$ cat config.mk
export PLATFORM = ihp-sg13g2
export DESIGN_NAME = alu_wide_sequencer
export DESIGN_NICKNAME = d
export VERILOG_FILES = /design/src/rtl/alu_wide_sequencer_pkg.sv /design/src/rtl/alu_wide_sequencer_alu.sv /design/src/rtl/alu_wide_sequencer.sv
export SDC_FILE = /design/constraint.sdc
export NUM_CORES = 1
export LEC_CHECK = 0
export BUFFER_PORTS_ARGS = -buffer_cell sg13g2_buf_2
export CORE_MARGIN = 20
export CORE_UTILIZATION = 47
export CTS_CLUSTER_DIAMETER = 30
export DETAILED_ROUTE_END_ITERATION = 8
export GPL_ROUTABILITY_DRIVEN = 0
export PLACE_DENSITY = 0.67
export SLEW_MARGIN = 25
export SYNTH_ARGS = -nofsm -noshare
export SYNTH_HDL_FRONTEND = slang
export SYNTH_HIERARCHICAL = 1
export SYNTH_SLANG_ARGS = --single-unit
$ cat constraint.sdc
create_clock -name clk -period 3.1 [get_ports clk]
set_clock_uncertainty 0.2 [all_clocks]
set_input_delay 0.31 -clock clk [delete_from_list [all_inputs] [get_ports clk]]
set_output_delay 0.31 -clock clk [all_outputs]
set_load 0.05 [all_outputs]
$ cat src/rtl/alu_wide_sequencer_pkg.sv
// Shared ALU definitions and wide-sequencer helpers: opcode/flag encodings,
// sequencer states, supported-op check and per-word opcode mapping.
package alu_wide_sequencer_pkg;

  localparam int ALU_W = 8;
  localparam int ALU_OPER_W = 4;
  localparam int FLAGS_W = 4;

  localparam int FLAG_C = 0;
  localparam int FLAG_Z = 1;
  localparam int FLAG_N = 2;
  localparam int FLAG_V = 3;

  typedef enum logic [ALU_OPER_W-1:0] {
    enum_alu_oper_add = 4'd0,
    enum_alu_oper_adc = 4'd1,
    enum_alu_oper_sub = 4'd2,
    enum_alu_oper_sbc = 4'd3,
    enum_alu_oper_cmp = 4'd4,
    enum_alu_oper_and = 4'd5,
    enum_alu_oper_orr = 4'd6,
    enum_alu_oper_xor = 4'd7,
    enum_alu_oper_lsl = 4'd8,
    enum_alu_oper_lsr = 4'd9,
    enum_alu_oper_rol = 4'd10,
    enum_alu_oper_ror = 4'd11
  } alu_oper_e;

  typedef enum logic [1:0] {
    SEQ_IDLE = 2'd0,
    SEQ_RUN  = 2'd1,
    SEQ_FIN  = 2'd2
  } seq_state_e;

  // Shifts and rotates move bits across word boundaries, so they cannot be chained.
  function automatic logic oper_supported(input logic [ALU_OPER_W-1:0] oper);
    case (oper)
      enum_alu_oper_add, enum_alu_oper_adc, enum_alu_oper_sub, enum_alu_oper_sbc,
      enum_alu_oper_cmp, enum_alu_oper_and, enum_alu_oper_orr, enum_alu_oper_xor:
        oper_supported = 1'b1;
      default:
        oper_supported = 1'b0;
    endcase
  endfunction

  function automatic logic [ALU_OPER_W-1:0] word_oper(input logic [ALU_OPER_W-1:0] oper,
                                                       input logic first);
    word_oper = oper;
    if (!first) begin
      case (oper)
        enum_alu_oper_add, enum_alu_oper_adc:
          word_oper = enum_alu_oper_adc;
        enum_alu_oper_sub, enum_alu_oper_sbc, enum_alu_oper_cmp:
          word_oper = enum_alu_oper_sbc;
        default:
          word_oper = oper;
      endcase
    end
  endfunction

endpackage

$ cat src/rtl/alu_wide_sequencer_alu.sv
// Single-word ALU. Subtract carry means "no borrow"; logic ops pass carry through.
module alu
  import alu_wide_sequencer_pkg::*;
(
  input  logic [ALU_OPER_W-1:0] oper,
  input  logic [ALU_W-1:0]      a,
  input  logic [ALU_W-1:0]      b,
  input  logic                  carry,
  output logic [ALU_W-1:0]      result,
  output logic                  c,
  output logic                  z
);

  logic [ALU_W:0] sum;

  always_comb begin
    sum    = '0;
    result = '0;
    c      = carry;
    case (oper)
      enum_alu_oper_add: sum = {1'b0, a} + {1'b0, b};
      enum_alu_oper_adc: sum = {1'b0, a} + {1'b0, b} + {{ALU_W{1'b0}}, carry};
      enum_alu_oper_sub,
      enum_alu_oper_cmp: sum = {1'b0, a} + {1'b0, ~b} + {{ALU_W{1'b0}}, 1'b1};
      enum_alu_oper_sbc: sum = {1'b0, a} + {1'b0, ~b} + {{ALU_W{1'b0}}, carry};
      enum_alu_oper_and: sum = {carry, a & b};
      enum_alu_oper_orr: sum = {carry, a | b};
      enum_alu_oper_xor: sum = {carry, a ^ b};
      enum_alu_oper_lsl: sum = {a, 1'b0};
      enum_alu_oper_lsr: sum = {a[0], 1'b0, a[ALU_W-1:1]};
      enum_alu_oper_rol: sum = {a, carry};
      enum_alu_oper_ror: sum = {a[0], carry, a[ALU_W-1:1]};
      default:           sum = {carry, a};
    endcase
    result = sum[ALU_W-1:0];
    c      = sum[ALU_W];
    z      = (result == '0);
  end

endmodule

$ cat src/rtl/alu_wide_sequencer.sv
// Runs one NUM_WORDS-wide operation through a single word ALU, LS word first,
// chaining carry and accumulating Z, with a start/busy/done handshake.
module alu_wide_sequencer
  import alu_wide_sequencer_pkg::*;
#(
  parameter int NUM_WORDS = 2,
  parameter int WORD_W    = ALU_W
) (
  input  logic                        clk,
  input  logic                        reset_n,
  input  logic                        start,
  input  logic [ALU_OPER_W-1:0]       oper,
  input  logic [NUM_WORDS*WORD_W-1:0] a_in,
  input  logic [NUM_WORDS*WORD_W-1:0] b_in,
  input  logic [FLAGS_W-1:0]          proc_flags_in,
  output logic                        busy,
  output logic                        done,
  output logic                        err,
  output logic [NUM_WORDS*WORD_W-1:0] out,
  output logic [FLAGS_W-1:0]          proc_flags_out
);

  localparam int IDX_W  = $clog2(NUM_WORDS);
  localparam int WIDE_W = NUM_WORDS * WORD_W;

  seq_state_e state, state_next;

  logic [WIDE_W-1:0]     a_lat, b_lat;
  logic [ALU_OPER_W-1:0] oper_lat, alu_oper;
  logic [FLAGS_W-1:0]    flags_lat, flags_fin;
  logic [IDX_W-1:0]      idx;
  logic                  z_acc, c_cur, last_word;
  logic [WORD_W-1:0]     a_word, b_word, alu_result;
  logic                  alu_c, alu_z;

  assign a_word    = a_lat[int'(idx)*WORD_W +: WORD_W];
  assign b_word    = b_lat[int'(idx)*WORD_W +: WORD_W];
  assign alu_oper  = word_oper(oper_lat, idx == '0);
  assign last_word = (idx == IDX_W'(NUM_WORDS - 1));
  assign busy      = (state == SEQ_RUN);
  assign done      = (state == SEQ_FIN);

  alu u_alu (
    .oper   (alu_oper),
    .a      (a_word),
    .b      (b_word),
    .carry  (c_cur),
    .result (alu_result),
    .c      (alu_c),
    .z      (alu_z)
  );

  always_comb begin
    flags_fin         = flags_lat;
    flags_fin[FLAG_C] = alu_c;
    flags_fin[FLAG_Z] = z_acc & alu_z;
  end

  always_comb begin
    state_next = state;
    case (state)
      SEQ_IDLE: if (start) state_next = oper_supported(oper) ? SEQ_RUN : SEQ_FIN;
      SEQ_RUN:  if (last_word) state_next = SEQ_FIN;
      SEQ_FIN:  state_next = SEQ_IDLE;
      default:  state_next = SEQ_IDLE;
    endcase
  end

  // Operand latches carry no reset; they are only read after an accepted start.
  always_ff @(posedge clk) begin
    if (state == SEQ_IDLE && start) begin
      a_lat     <= a_in;
      b_lat     <= b_in;
      oper_lat  <= oper;
      flags_lat <= proc_flags_in;
    end
  end

  always_ff @(posedge clk) begin
    if (!reset_n) begin
      state          <= SEQ_IDLE;
      err            <= 1'b0;
      out            <= '0;
      proc_flags_out <= '0;
      idx            <= '0;
      z_acc          <= 1'b1;
      c_cur          <= 1'b0;
    end else begin
      state <= state_next;
      case (state)
        SEQ_IDLE: begin
          if (start) begin
            idx   <= '0;
            z_acc <= 1'b1;
            c_cur <= proc_flags_in[FLAG_C];
            err   <= !oper_supported(oper);
            if (!oper_supported(oper)) begin
              out            <= a_in;
              proc_flags_out <= proc_flags_in;
            end
          end
        end
        SEQ_RUN: begin
          // cmp only sets flags; the destination keeps operand A.
          out[int'(idx)*WORD_W +: WORD_W] <= (oper_lat == enum_alu_oper_cmp) ? a_word : alu_result;
          c_cur <= alu_c;
          z_acc <= z_acc & alu_z;
          idx   <= idx + IDX_W'(1);
          if (last_word) proc_flags_out <= flags_fin;
        end
        default: ;
      endcase
    end
  end

endmodule

$ cat ihp-sg13g2_excerpts/config.mk
# Some lines of ihp-sg13g2/config.mk
# A value set with ?= is a default, which the design's own settings replace.
export DONT_USE_CELLS += \
sg13g2_lgcp_1 \
sg13g2_sighold \
sg13g2_slgcp_1 \
sg13g2_dfrbp_2
export IO_PLACER_V ?= Metal2
export IO_PLACER_H ?= Metal3
export CORE_MARGIN ?= 17.5
export PLACE_DENSITY ?= 0.65
export MIN_ROUTING_LAYER    ?= Metal2
export MAX_ROUTING_LAYER    ?= Metal5
$ cat ihp-sg13g2_excerpts/tech.lef
# Some lines of ihp-sg13g2/lef/sg13g2_tech.lef
LAYER Metal2
  TYPE ROUTING ;
  DIRECTION VERTICAL ;
  PITCH 0.48 ;
  WIDTH 0.20 ;
END Metal2
LAYER Metal3
  TYPE ROUTING ;
  DIRECTION HORIZONTAL ;
  PITCH 0.42 ;
  WIDTH 0.20 ;
END Metal3
LAYER Metal4
  TYPE ROUTING ;
  DIRECTION VERTICAL ;
  PITCH 0.48 ;
  WIDTH 0.20 ;
END Metal4
LAYER Metal5
  TYPE ROUTING ;
  DIRECTION HORIZONTAL ;
  PITCH 0.42 ;
  WIDTH 0.20 ;
END Metal5
# Some lines of ihp-sg13g2/lef/sg13g2_stdcell.lef
SITE CoreSite
  CLASS CORE ;
  SIZE 0.48 BY 3.78 ;
END CoreSite
$ cat ihp-sg13g2_excerpts/setRC.tcl
# Some lines of ihp-sg13g2/setRC.tcl
# Resistance in kohm and capacitance in pF, per um of wire. Final timing uses extracted values instead.
set_layer_rc -layer Metal2 -resistance 2.53519E-03 -capacitance 1.69121E-04
set_layer_rc -layer Metal3 -resistance 1.54329E-03 -capacitance 1.82832E-04
set_layer_rc -layer Metal4 -resistance 6.31424E-04 -capacitance 1.66454E-04
set_layer_rc -layer Metal5 -resistance 6.84051E-04 -capacitance 8.57431E-05
set_wire_rc -signal -resistance 2.07259E-03 -capacitance 1.73072E-04
set_wire_rc -clock -resistance 2.48603E-03 -capacitance 1.44812E-04
$ cat ihp-sg13g2_excerpts/cells.lib
/* Excerpt of the cell library that the flow read, with its values unchanged. Cells: for some kinds
   of gate, the type with the most total area after synthesis of the first run. It also covers part
   of the worst setup path after synthesis of the first run. Delay tables are given for some arcs of
   that path. Where several tables fit an arc's edges, the slowest sets its delay; tables that set
   no delay on this path are left out. Further tables are examples, with their first few index
   points only. Other cells, attributes and tables are omitted. */
/* ihp-sg13g2/lib/sg13g2_stdcell_typ_1p20V_25C.lib */
library (sg13g2_stdcell_typ_1p20V_25C) {
  delay_model : table_lookup;
  capacitive_load_unit (1,pf);
  leakage_power_unit : "1pW";
  time_unit : "1ns";
  voltage_unit : "1V";
  input_threshold_pct_fall : 50;
  input_threshold_pct_rise : 50;
  nom_temperature : 25;
  nom_voltage : 1.2;
  output_threshold_pct_fall : 50;
  output_threshold_pct_rise : 50;
  slew_lower_threshold_pct_fall : 20;
  slew_lower_threshold_pct_rise : 20;
  slew_upper_threshold_pct_fall : 80;
  slew_upper_threshold_pct_rise : 80;
  operating_conditions (sg13g2_stdcell_typ_1p20V_25C) {
    process : 1;
    temperature : 25;
    voltage : 1.2;
  }
  lu_table_template (TIMING_DELAY_7x7ds1) {
    variable_1 : input_net_transition;
    variable_2 : total_output_net_capacitance;
  }
  power_lut_template (passive_POWER_7x1ds1) {
    variable_1 : input_transition_time;
  }
  cell (sg13g2_a221oi_1) {
    area : 14.5152;
    pin (Y) {
      direction : "output";
      function : "!((A1*A2)+(B1*B2)+C1)";
      timing () {
        related_pin : "B1";
        timing_sense : negative_unate;
        timing_type : combinational;
        when : "(A1 * !A2 * B2 * !C1)";
        cell_rise (TIMING_DELAY_7x7ds1) {
          index_1 ("0.0186, 0.0966, 0.174, 0.3294, 0.6408, 1.263, 2.5074");
          index_2 ("0.001, 0.0234, 0.039, 0.0648, 0.108, 0.18, 0.3");
          values ( \
            "0.0954356, 0.296232, 0.433787, 0.660945, 1.04095, 1.67418, 2.72955", \
            "0.122105, 0.32595, 0.464102, 0.691878, 1.0722, 1.70558, 2.76193", \
            "0.141586, 0.351917, 0.490416, 0.718543, 1.0994, 1.73289, 2.78956", \
            "0.169938, 0.40228, 0.54362, 0.772564, 1.15366, 1.78748, 2.84372", \
            "0.207464, 0.48954, 0.64349, 0.881386, 1.26593, 1.90095, 2.95675", \
            "0.254606, 0.618826, 0.801697, 1.06937, 1.4767, 2.12261, 3.17955", \
            "0.323366, 0.80188, 1.03714, 1.36095, 1.83484, 2.5348, 3.6255" \
          );
        }
      }
    }
    pin (A1) {
      direction : "input";
      capacitance : 0.00296655;
    }
    pin (A2) {
      direction : "input";
      capacitance : 0.00300247;
    }
    pin (B1) {
      direction : "input";
      capacitance : 0.00292453;
    }
    pin (B2) {
      direction : "input";
      capacitance : 0.00302059;
    }
    pin (C1) {
      direction : "input";
      capacitance : 0.0028559;
    }
  }
  cell (sg13g2_dfrbpq_1) {
    area : 48.9888;
    cell_leakage_power : 510.516;
    pin (Q) {
      direction : "output";
      function : "IQ";
    }
    pin (CLK) {
      direction : "input";
      capacitance : 0.00276968;
      internal_power () {
        rise_power (passive_POWER_7x1ds1) {
          index_1 ("0.0186, 0.0966, 0.174");
          values ( \
            "0.0110468, 0.0106605, 0.0106869" \
          );
        }
      }
    }
    pin (D) {
      direction : "input";
      capacitance : 0.00141962;
    }
    pin (RESET_B) {
      direction : "input";
      capacitance : 0.00508666;
    }
    ff (IQ,IQN) {
      clear : "RESET_B'";
      clocked_on : "CLK";
      next_state : "D";
    }
  }
  cell (sg13g2_mux2_1) {
    area : 18.144;
    cell_leakage_power : 246.339;
    pin (X) {
      direction : "output";
      function : "(!S*A0)+(S*A1)";
    }
    pin (A0) {
      direction : "input";
      capacitance : 0.00278055;
    }
    pin (A1) {
      direction : "input";
      capacitance : 0.00288461;
    }
    pin (S) {
      direction : "input";
      capacitance : 0.00505031;
    }
  }
  cell (sg13g2_o21ai_1) {
    area : 9.072;
    cell_leakage_power : 126.64;
    pin (Y) {
      direction : "output";
      function : "!((A1+A2)*B1)";
    }
    pin (A1) {
      direction : "input";
      capacitance : 0.00337155;
    }
    pin (A2) {
      direction : "input";
      capacitance : 0.0033406;
    }
    pin (B1) {
      direction : "input";
      capacitance : 0.00320963;
    }
  }
  cell (sg13g2_or3_1) {
    area : 12.7008;
    pin (X) {
      direction : "output";
      function : "(A+B+C)";
      timing () {
        related_pin : "A";
        timing_sense : positive_unate;
        timing_type : combinational;
        cell_fall (TIMING_DELAY_7x7ds1) {
          index_1 ("0.0186, 0.0966, 0.174, 0.3294, 0.6408, 1.263, 2.5074");
          index_2 ("0.001, 0.0234, 0.039, 0.0648, 0.108, 0.18, 0.3");
          values ( \
            "0.132965, 0.207909, 0.245782, 0.305111, 0.401713, 0.561634, 0.828192", \
            "0.159973, 0.235072, 0.273302, 0.332383, 0.429097, 0.589222, 0.855583", \
            "0.178827, 0.255109, 0.293378, 0.352727, 0.449475, 0.60967, 0.876495", \
            "0.206622, 0.286128, 0.324857, 0.384753, 0.481679, 0.642128, 0.908467", \
            "0.24427, 0.330144, 0.37013, 0.430836, 0.528326, 0.689079, 0.955634", \
            "0.289258, 0.387902, 0.430569, 0.492616, 0.591322, 0.751431, 1.01868", \
            "0.342983, 0.462711, 0.511699, 0.57969, 0.682165, 0.843963, 1.11106" \
          );
        }
      }
    }
    pin (A) {
      direction : "input";
      capacitance : 0.00259423;
    }
    pin (B) {
      direction : "input";
      capacitance : 0.00252763;
    }
    pin (C) {
      direction : "input";
      capacitance : 0.00240308;
    }
  }
}
# Cells and area after synthesis of the first run, for the excerpt's cell types
# synth_cells_by_type
lib_cell	n	total_area_um2
dfrbpq_1	64	3135.3
mux2_1	55	997.9
o21ai_1	70	635.0
a221oi_1	34	493.5
or3_1	5	63.5
other types (34)	451	4194.5
all cells	679	9519.8

# Worst setup path after synthesis of the first run, arc by arc
# No wires, ideal clock.
# synth_launch
path_kind	register to register
launch_clock_arrival_ns	0.0000
# synth_path_arcs
lib_cell	arc	edge_in_out	input_slew_ns	load_cap_pF	cell_delay_ns
dfrbpq_1	CLK->Q	rise->rise	0.0000	0.0058	0.1612
buf_2	A->X	rise->rise	0.0354	0.0422	0.1275
buf_1	A->X	rise->rise	0.0954	0.0510	0.2256
mux2_1	S->X	rise->fall	0.2150	0.0084	0.2232
buf_8	A->X	fall->fall	0.0508	0.0291	0.0883
nand2b_1	A_N->Y	fall->fall	0.0275	0.0060	0.0876
a221oi_1	B2->Y	fall->rise	0.0496	0.0039	0.1444
buf_4	A->X	rise->rise	0.1189	0.0316	0.1467
nor3_2	B->Y	rise->fall	0.0517	0.0059	0.0440
or3_1	A->X	fall->fall	0.0479	0.0058	0.1592
a221oi_1	A2->Y	fall->rise	0.0429	0.0078	0.1888
xor2_1	B->X	rise->fall	0.1669	0.0029	0.0958
a221oi_1	B1->Y	fall->rise	0.0643	0.0053	0.1497
and4_1	A->X	rise->rise	0.1382	0.0026	0.1629
and4_1	D->X	rise->rise	0.0392	0.0026	0.1529
and3_1	C->X	rise->rise	0.0384	0.0066	0.1293
nand3_1	C->Y	rise->fall	0.0472	0.0025	0.0756
and3_1	B->X	fall->fall	0.0548	0.0028	0.0875
nor3_1	C->Y	fall->rise	0.0239	0.0014	0.0604
# synth_path_end
t_arrival_ns	2.5107
t_required_ns	2.7706
setup_slack_ns	0.2599

==> metrics.txt, run 1 <==
status finished with violations; violated checks max-fanout violations; row count 36; layout cell share with drive strength beyond 1 between 10% and 20%; Synth Flop Type dfrbpq_1; Die Ht about 180 um; Final HPWL DP between 15000 and 20000 um; CTS Sinks between 60 and 70; worst path arrival time 2.91 ns; xor/xnor share of the synthesized area 4.879%; ant diodes 0; Hold WS between 0.02 and 0.025 ns; Max Clock Freq between 0.3 and 0.4 GHz; Layout area overhead 21.23%; Routed Antenna Nets 0; fillcell total approximately 1.0k; mux cell area share after synthesis between 10% and 20%; worst slew pin tran roughly 0.48 ns; Synth cell types 39; Tcrit/Tclk final a little over nine tenths; Max-slew headroom 80.98%; initial core utilization 49.24%; area fraction in compound gates after synthesis a little over a fifth; max-fanout violation count 1; commonest cells after routing, fill and taps aside 72 x buf_2, 70 x o21ai_1, 69 x a21oi_1, 64 x dfrbpq_1, 64 x tiehi; Critical Path RT a little over 3 ns; Final setup viols 0; DRC viols 0; Total GRT Usage a little under a tenth; CP endpoint kind register; Cell Area, Synth between 9000 and 10000 sq um; Die Span X between 150 and 200 um; initial antenna violation count 0; clock edge transition at the registers on the reported setup and hold paths ~0.030 ns; MaxCap Viol Count 0; first-pass GRT wire length ~35000 um; Taps Inserted 0; die area about 33000 sq um; crit path time final just under 3 ns; Design Power 3579 uW; PortBufs 65; Critical Path Fanout Max 8; Max clock buf depth 2; Slew Limit Fails 0; largest net degree at the start of global routing 17; DRT Pass-1 Iters 5; sequential-to-total area share from yosys stat between 30% and 40%; register area ~3100 sq um; Syn Area/Cell roughly 14 sq um; worst min path class primary input to register; peak supply drop a little over 0.007 V; I/O pin cnt 66; Simple-Gate Fraction of Synth Area roughly 22%; wire length per cell roughly 26 um; yosys warns 4; final hold vios 0; Pwr Density between 300 and 400 nW/um^2; vias approximately 5.4k; vias in the first global route 5381; main combinational cell family by area after synthesis simple AND/OR/NAND/NOR gates; TritonCTS clock tree done; Skew-Pair Late Insertion Delay around 0.29 ns; flop-to-flop setup slack 0.15 ns; Placeable Area 19330 sq um; CTS Buf Count 17; flops & latches, synth 64; Crit Path Class register to register; First DRT Iteration DRCs slightly above 300; final WL 22430 um; Total Nets Final 895; GRT overflow 0; Leakage ~0.56 uW; CTS root buf buf_8; Vias/cell between 6 and 7; H-tree levels 4; Setup crit start kind register; commonest non-fill, non-tap cell in the layout buf_2; area of the multi-input gates 5574 sq um; Synth Instances about 680
-- final timing paths --
check                                   startpoint                        endpoint  depth (start not counted)
worst min register to register  b_lat[6]$_DFFE_PP_              b_lat[6]$_DFFE_PP_                          1
worst min-delay path                       a_in[3]              a_lat[3]$_DFFE_PP_                          2
worst max-delay path              idx$_SDFFE_PN0P_  proc_flags_out[1]$_SDFFE_PN0P_                         16
worst max register to register    idx$_SDFFE_PN0P_  proc_flags_out[1]$_SDFFE_PN0P_                         16
-- worst max-delay path: stages, from the launching register on --
cell	delay (ns)
dfrbpq_1	0.18
buf_2	0.14
mux2_1	0.23
nand2b_1	0.12
a221oi_1	0.16
buf_1	0.22
nor3_2	0.09
or3_1	0.17
a221oi_1	0.24
xor2_1	0.12
a221oi_1	0.19
and4_1	0.18
and4_1	0.16
and3_1	0.17
nand3_1	0.10
and3_1	0.10
nor3_1	0.07
-- cells by family after synthesis --
kind of cell | Yosys count
buffers and inverters | 100
flip-flops | 64
other | 1
AO/OA/AOI/OAI | 195
multiplexers | 56
AND/OR/NAND/NOR | 231
XOR/XNOR | 32
-- per-layer routing --
metal / GRT usage (%) / wire [um]
Metal5: 0 / 20
Metal4: 0.3098 / 1109
Metal3: 14.24 / 9773
Metal2: 22.66 / 11520
-- where the power goes --
| part | switching [uW] | total, uW | internal, uW |
|---|---|---|---|
| registers | 48.9 | 1290 | 1250 |
| clock network | 300 | 1070 | 770 |
| logic | 754 | 1210 | 460 |
-- metrics by stage --
| step | util [%] | setup slack (ns) | cells | instance area, sq um | TNS (ns) |
|---|---|---|---|---|---|
| floorplan | - | 0.2599 | 742 | 9977 | 0 |
| global placement | 53.97 | 0.1308 | 812 | 10430 | 0 |
| detailed placement | 53.97 | 0.04845 | 812 | 10430 | 0 |
| CTS | 59.20 | 0.02704 | 845 | 11450 | 0 |
| global route | 59.69 | -0.004386 | 850 | 11540 | -0.004386 |
| finish | 59.69 | 0.1457 | 850 | 11540 | 0 |
-- what timing repair did --
action | in CTS | in global routing
hold buffers | 16 | 3
hold endpoints to repair | 16 | 3
setup endpoints to repair | 0 | 6
gates resized for setup | 0 | 8
setup buffers | 0 | 2
-- state kept, by name, summed over array words and instances, names as in the netlist, 2 cells and up --
| name | flops |
|---|---|
| out | 16 |
| b_lat | 16 |
| oper_lat | 4 |
| flags_lat | 2 |
| a_lat | 16 |
| state | 2 |
| proc_flags_out | 4 |
-- cells in the mapped netlist (4+ instances only) --
master | count | area (sq um)
buf_1 | 25 | 181.4
a21oi_1 | 69 | 626.0
mux2_1 | 55 | 997.9
a21o_1 | 7 | 88.91
buf_4 | 7 | 101.6
nor3_1 | 20 | 181.4
nor2b_1 | 7 | 63.50
o21ai_1 | 70 | 635.0
a221oi_1 | 34 | 493.5
inv_1 | 45 | 244.9
and2_1 | 18 | 163.3
and4_1 | 4 | 58.06
a22oi_1 | 10 | 108.5
nand3_1 | 22 | 199.6
xor2_1 | 6 | 87.09
or3_1 | 5 | 63.50
xnor2_1 | 26 | 377.4
a21oi_2 | 5 | 72.58
dfrbpq_1 | 64 | 3135
nand4_1 | 8 | 87.09
buf_2 | 18 | 163.3
nor2_1 | 50 | 362.9
nand2b_1 | 12 | 108.9
nor4_1 | 4 | 43.55
or2_1 | 7 | 63.50
nand2_1 | 56 | 406.4
-- area by class of cell --
class	instances	share of cell area [%]
clock buffers	17	6.493
inverters	46	2.217
multi-input cells	514	48.29
flip-flops and latches	64	27.17
tie cells	64	4.025
repair buffers	145	11.81
(Power assumes the default switching activity.)
==> inputs of run 2 (changes only) <==
Settings changed: PLACE_DENSITY 0.67 to 0.66, SYNTH_HIERARCHICAL 1 to not set.
==> run 2 against run 1 <==
The run still ends with max-fanout violations unresolved. Total power increased by 6.3%. Sequential share of layout area decreased by 2.5 points. Synthesized cell count rose by 14%. First-iteration DRC count is 55% higher. Maximum frequency increased by 0.25%. Clock power hardly changed. Core utilization shrank 3.1 points. Critical path type unchanged. Largest cell class unchanged. Largest power group is now combinational cells.
==> metrics.txt, run 2 <==
Layout area overhead 16.23%; Vias/cell 6.732 (+5.2%); Design Power 3803 uW (+6.3%); Synth Flop Type dfrbpq_1; I/O pin cnt 66 (unchanged); Max Clock Freq 0.3393 GHz (+0.25%); clock edge transition at the registers on the reported setup and hold paths 0.03 ns (about the same); Placeable Area 22430 sq um (+16%); peak supply drop 0.003402 V (-52%); initial core utilization 48.69% (-0.55 points); CTS Sinks 64 (unchanged); worst r2r src idx$_SDFFE_PN0P_; H-tree levels 4 (unchanged); Crit Path Class register to register; Yosys top cell area share 28.71% (-4.2 points); Max-slew headroom 74.94% (-6.0 points); Die Ht 192.4 um (+5.5%); row count 39 (+8.3%); CP endpoint kind register; yosys warns 1 (-3); FF-to-FF End proc_flags_out[1]$_SDFFE_PN0P_; worst setup path endpoint proc_flags_out[1]$_SDFFE_PN0P_; crit path time final 2.947 ns (-0.007388 ns); PortBufs 65 (unchanged); pre-CTS setup slack 0.1378 ns (+0.08935 ns); largest registers a_lat: 16 flops, b_lat: 16 flops, out: 16 flops; area of the multi-input gates 6728 sq um (+21%); Hold WS 0.01465 ns (-0.009102 ns); Leakage 0.6828 uW (+22%); Setup WS post-layout 0.1531 ns (+0.007388 ns); Skew-Pair Late Insertion Delay 0.30 ns (about the same); CTS Buf Count 17 (unchanged); max-fanout violation count 1 (unchanged); First DRT Iteration DRCs 482 (+55%); Tcrit/Tclk final 95.06% (-0.24 points); Cell Area, Synth 10920 sq um (+15%); CP startpoint idx$_SDFFE_PN0P_; Slew Limit Fails 0 (unchanged); Critical Path Fanout Max 8 (unchanged); Synth area leader dfrbpq_1; GRT overflow 0 (unchanged); Total GRT Usage 9.589% (+0.53 points); final WL 26470 um (+18%); worst path arrival time 2.91 ns (about the same); top-count cell post-synth mux2_1; Setup crit start kind register; Post-synth top cells 71 x mux2_1, 69 x o21ai_1, 64 x dfrbpq_1; layout cell share with drive strength beyond 1 11.55% (-1.3 points); Metal4 WL 1735 um (+56%); violated checks max-fanout violations; CTS root buf buf_8; Synth Instances 772 (+14%); largest cells by area after synthesis dfrbpq_1 29%, mux2_1 12%, o21ai_1 5.7%, a21oi_1 5.2%, xnor2_1 4.0%; Reg2Reg Depth 14 (-2); commonest non-fill, non-tap cell in the layout mux2_1; Synth cell types 39 (unchanged); worst min path class primary input to register; initial antenna violation count 0 (unchanged); Routed Antenna Nets 0 (unchanged); sequential-to-total area share from yosys stat 28.71% (-4.2 points); status finished with violations; MaxCap Viol Count 0 (unchanged); Syn Area/Cell 14.15 sq um (+0.89%); TritonCTS clock tree done; register area 3135 sq um (unchanged); vias 6180 (+14%); final hold vios 0 (unchanged); vias in the first global route 5957 (+11%); Taps Inserted 0 (unchanged); Metal3 routed WL 11550 um (+18%); Pwr Density 299.6 nW/um^2 (-3.4%); Critical Path RT 3.06 ns (about the same); DRC viols 0 (unchanged); fillcell total 1268 (+23%); flop-to-flop setup slack 0.15 ns (about the same); Max clock buf depth 2 (unchanged); DRT Pass-1 Iters 5 (unchanged); Die Span X 192.4 um (+5.5%); Total Nets Final 963 (+7.6%); wire length on Metal2 13080 um (+13%); Final setup viols 0 (unchanged); worst slew pin tran 0.6284 ns (+0.1515 ns); largest net degree at the start of global routing 17 (unchanged); Final HPWL DP 21330 um (+20%); die area 37030 sq um (+11%); ant diodes 0 (unchanged); first-pass GRT wire length 40490 um (+16%); flops & latches, synth 64 (unchanged); commonest cells after routing, fill and taps aside 71 x mux2_1, 69 x o21ai_1, 69 x buf_2, 64 x dfrbpq_1, 64 x tiehi; wire length per cell 28.84 um (+9.3%)
run 2: cell types whose count changed after synthesis, moves of 6 or more:
| cell | before | now |
|---|---|---|
| nand3b_1 | 3 | 11 |
| nor2b_1 | 7 | 18 |
| inv_1 | 45 | 16 |
| a22oi_1 | 10 | 22 |
| a21o_1 | 7 | 19 |
| nor3_1 | 20 | 26 |
| mux2_1 | 55 | 71 |
| xor2_1 | 6 | 19 |
| buf_2 | 18 | 35 |
| buf_1 | 25 | 40 |
| a221oi_1 | 34 | 25 |
| a21oi_1 | 69 | 62 |
| nand2b_1 | 12 | 18 |
run 2: worst min-delay path by stage:
stage	startpoint	to	slack, ns	cells past startpoint
2_1_floorplan	flags_lat[2]$_DFFE_PP_	flags_lat[2]$_DFFE_PP_	0.1	1
3_3_place_gp	out[8]$_SDFFE_PN0P_	out[8]$_SDFFE_PN0P_	0.10	2
3_5_place_dp	out[0]$_SDFFE_PN0P_	out[0]$_SDFFE_PN0P_	0.11	2
4_1_cts	a_in[3]	a_lat[3]$_DFFE_PP_	0.0008	2
5_1_grt	a_in[1]	a_lat[1]$_DFFE_PP_	0.0006	2
6_report	a_in[3]	a_lat[3]$_DFFE_PP_	0.01	2
run 2: per-stage QoR:
step                std cells  utilization (%)  instance area (sq um)  setup TNS, ns
floorplan                 835                -                  11380              0
global placement          869            51.13                  11470              0
detailed placement        870            51.16                  11480              0
CTS                       907            55.96                  12550              0
global route              918            56.59                  12690      -0.002411
finish                    918            56.59                  12690              0
run 2: area by class of cell:
| class | instances | area share (%) |
|---|---|---|
| Inverter | 16 | 0.6861 |
| Multi-Input combinational cell | 598 | 53.00 |
| Tie cell | 64 | 3.659 |
| Timing Repair Buffer | 159 | 12.05 |
| Clock buffer | 17 | 5.903 |
| Sequential cell | 64 | 24.70 |
run 2: cell families (layout without fill, tap and decap cells):
kind of cell | count (synthesis) | in the layout | synth area share, %
buffers and inverters | 109 | 192 | 9.654
XOR/XNOR | 49 | 49 | 6.513
flip-flops | 64 | 64 | 28.71
other | 1 | 64 | 0.06646
AO/OA/AOI/OAI | 197 | 197 | 18.60
multiplexers | 74 | 74 | 12.84
AND/OR/NAND/NOR | 278 | 278 | 23.61
run 2: critical path, stage by stage (launching register included):
cell and delay (ns):
dfrbpq_1 0.28, buf_8 0.12, buf_1 0.16, buf_1 0.12, nand3b_1 0.11, o21ai_1 0.20
or4_1 0.22, a221oi_1 0.10, nor4_1 0.25, xnor2_1 0.13, a221oi_1 0.31, and4_1 0.21
nor2b_1 0.13, nand4_1 0.17, a21oi_1 0.11
run 2: per-layer routing:
metal / track usage, % / share of wire [%]
Metal4: 0.3404 / 6.6
Metal3: 14.76 / 44
Metal5: 0.02866 / 0.41
Metal2: 24.34 / 49
run 2: what timing repair did:
item / 4_1_cts / 5_1_grt
setup endpoints to repair: 0 / 4
endpoints found under the hold margin: 20 / 5
hold buffers: 20 / 5
resized for setup: 0 / 2
setup buffers: 0 / 6
run 2: where the power goes:
| group | internal, uW | switching, uW | total (uW) |
|---|---|---|---|
| registers | 1240 | 108 | 1350 |
| clock network | 770 | 291 | 1060 |
| logic | 582 | 808 | 1390 |
==> inputs of run 3 (changes only) <==
==> constraint.sdc (replaced) <==
create_clock -name clk -period 3.1 [get_ports clk]
set_clock_uncertainty 0.2 [all_clocks]
set_input_delay 0.465 -clock clk [delete_from_list [all_inputs] [get_ports clk]]
set_output_delay 0.465 -clock clk [all_outputs]
set_load 0.05 [all_outputs]
==> run 3 against run 2 <==
The flow still finishes with violations (max-fanout violations). Wire length is 2.7% lower. Sequential cell count unchanged. Sequential power barely moved. Critical endpoint unchanged. Highest routed layer unchanged. Cell count is 3.3% lower. Global-route usage decreased by 0.093 points. Critical path type unchanged. Clock-buffer cell count did not move. Combinational power fell by 3%. First-iteration DRC count shrank 6.2%.
==> metrics.txt, run 3 (synthesized netlist as in run 2, its figures left out) <==
initial core utilization 48.69% (unchanged); Setup crit start kind register; Tcrit/Tclk final 92.35% (-2.7 points); I/O pin cnt 66 (unchanged); crit path time final 2.863 ns (-0.08417 ns); commonest cells after routing, fill and taps aside 71 x mux2_1, 69 x o21ai_1, 69 x buf_2, 64 x dfrbpq_1, 64 x tiehi; wire length on Metal2 12920 um (-1.2%); Hold WS 0.1151 ns (+0.1004 ns); violated checks max-fanout violations; hold path depth 2 (unchanged); Skew-Pair Late Insertion Delay 0.30 ns (about the same); worst path arrival time 2.82 ns (-0.09 ns); CTS Sinks 64 (unchanged); largest net degree at the start of global routing 17 (unchanged); flop-to-flop setup slack 0.24 ns (+0.08 ns); Slew Limit Fails 0 (unchanged); Metal4 WL 1481 um (-15%); largest registers a_lat: 16 flops, b_lat: 16 flops, out: 16 flops; MaxCap Viol Count 0 (unchanged); Taps Inserted 0 (unchanged); CP endpoint kind register; TritonCTS clock tree done; initial antenna violation count 0 (unchanged); Final setup viols 0 (unchanged); worst min path class register to register; DRC viols 0 (unchanged); commonest non-fill, non-tap cell in the layout mux2_1; PortBufs 65 (unchanged); Layout area overhead 11.98%; Total GRT Usage 9.496% (-0.093 points); ant diodes 0 (unchanged); Total Nets Final 933 (-3.1%); First DRT Iteration DRCs 452 (-6.2%); Max-slew headroom 74.57% (-0.36 points); Vias/cell 6.688 (-0.65%); RSZ-0062 raised after global routing false; Metal3 routed WL 11300 um (-2.2%); pre-CTS setup slack 0.2521 ns (+0.1143 ns); Die Span X 192.4 um (unchanged); Placeable Area 22430 sq um (unchanged); Pwr Density 307.7 nW/um^2 (+2.7%); CTS root buf buf_8; H-tree levels 4 (unchanged); Routed Antenna Nets 0 (unchanged); row count 39 (unchanged); Hold Path Sink out[9]$_SDFFE_PN0P_; Crit Path Class register to register; Reg2Reg Depth 13 (-1); worst slew pin tran 0.6375 ns (+0.009147 ns); layout cell share with drive strength beyond 1 11.71% (+0.16 points); worst r2r src idx$_SDFFE_PN0P_; Setup WS post-layout 0.2373 ns (+0.08417 ns); peak supply drop 0.002752 V (-19%); Max Clock Freq 0.3493 GHz (+2.9%); worst hold start out[9]$_SDFFE_PN0P_; CTS Buf Count 17 (unchanged); Die Ht 192.4 um (unchanged); Final HPWL DP 21010 um (-1.5%); Fin Setup TNS 0 ns (unchanged); vias 5939 (-3.9%); status finished with violations; final WL 25750 um (-2.7%); wire length per cell 29.00 um (+0.57%); die area 37030 sq um (unchanged); Max clock buf depth 2 (unchanged); final hold vios 0 (unchanged); highest routed layer Metal5; CTS resizes 0 (unchanged); GRT overflow 0 (unchanged); max-fanout violation count 1 (unchanged); vias in the first global route 5842 (-1.9%); Leakage 0.7020 uW (+2.8%); first-pass GRT wire length 40170 um (-0.80%); clock edge transition at the registers on the reported setup and hold paths 0.03 ns (about the same); Critical Path Fanout Max 8 (unchanged); DRT Pass-1 Iters 5 (unchanged); FF-to-FF End proc_flags_out[1]$_SDFFE_PN0P_; Critical Path RT 3.06 ns (about the same)
-- run 3: how the worst max path moves through the flow --
stage | start | end | slack (ns) | cells past startpoint
2_1_floorplan | idx$_SDFFE_PN0P_ | proc_flags_out[1]$_SDFFE_PN0P_ | 0.87 | 14
6_report | idx$_SDFFE_PN0P_ | proc_flags_out[1]$_SDFFE_PN0P_ | 0.24 | 13
5_1_grt | idx$_SDFFE_PN0P_ | proc_flags_out[1]$_SDFFE_PN0P_ | 0.05 | 15
3_3_place_gp | idx$_SDFFE_PN0P_ | proc_flags_out[1]$_SDFFE_PN0P_ | 0.33 | 13
4_1_cts | idx$_SDFFE_PN0P_ | proc_flags_out[1]$_SDFFE_PN0P_ | 0.23 | 13
3_5_place_dp | idx$_SDFFE_PN0P_ | proc_flags_out[1]$_SDFFE_PN0P_ | 0.25 | 13
-- run 3: per-layer routing --
metal   up-vias  global-route usage (%)
Metal1     2943                       -
Metal2     2748                   23.78
Metal3      244                   14.89
Metal4        4                  0.3404
Metal5        -                       0
-- run 3: what timing repair did --
item / in CTS / in global routing
hold buffers: 0 / 0
endpoints found under the setup margin: 0 / 3
setup buffers: 0 / 3
-- run 3: final cells by class --
| type | instances | area (sq um) |
|---|---|---|
| fillers | 1298 | 10200 |
| multi-input cells | 598 | 6724 |
| flip-flops and latches | 64 | 3135 |
| repair buffers | 129 | 1069 |
| clock buffers | 17 | 749.3 |
| tie cells | 64 | 464.5 |
| inverters | 16 | 87.09 |
-- run 3: through the flow --
| stage | instance area [sq um] | total power (uW) | instances | util [%] |
|---|---|---|---|---|
| floorplan | 11380 | 2401 | 835 | - |
| global placement | 11450 | 2639 | 868 | 51.04 |
| global route | 12230 | 3940 | 888 | 54.52 |
| finish | 12230 | 3763 | 888 | 54.52 |
| CTS | 12200 | 3737 | 885 | 54.38 |
| detailed placement | 11450 | 2664 | 868 | 51.04 |
-- run 3: critical path, cell delays in order, from the launching register on --
cell      delay (ns)
dfrbpq_1        0.23
buf_2           0.15
buf_1           0.17
nand2b_2        0.07
a21o_1          0.22
a221oi_1        0.22
o21ai_1         0.22
nand3b_1        0.17
xnor2_1         0.11
a221oi_1        0.32
and4_1          0.21
nor2b_1         0.14
nand4_1         0.17
a21oi_1         0.12
-- run 3: report_power, final --
part | internal, uW | total [uW] | switching (uW)
registers | 1240 | 1350 | 106
logic | 558 | 1350 | 793
clock network | 771 | 1060 | 291
total | 2570 | 3760 | 1190
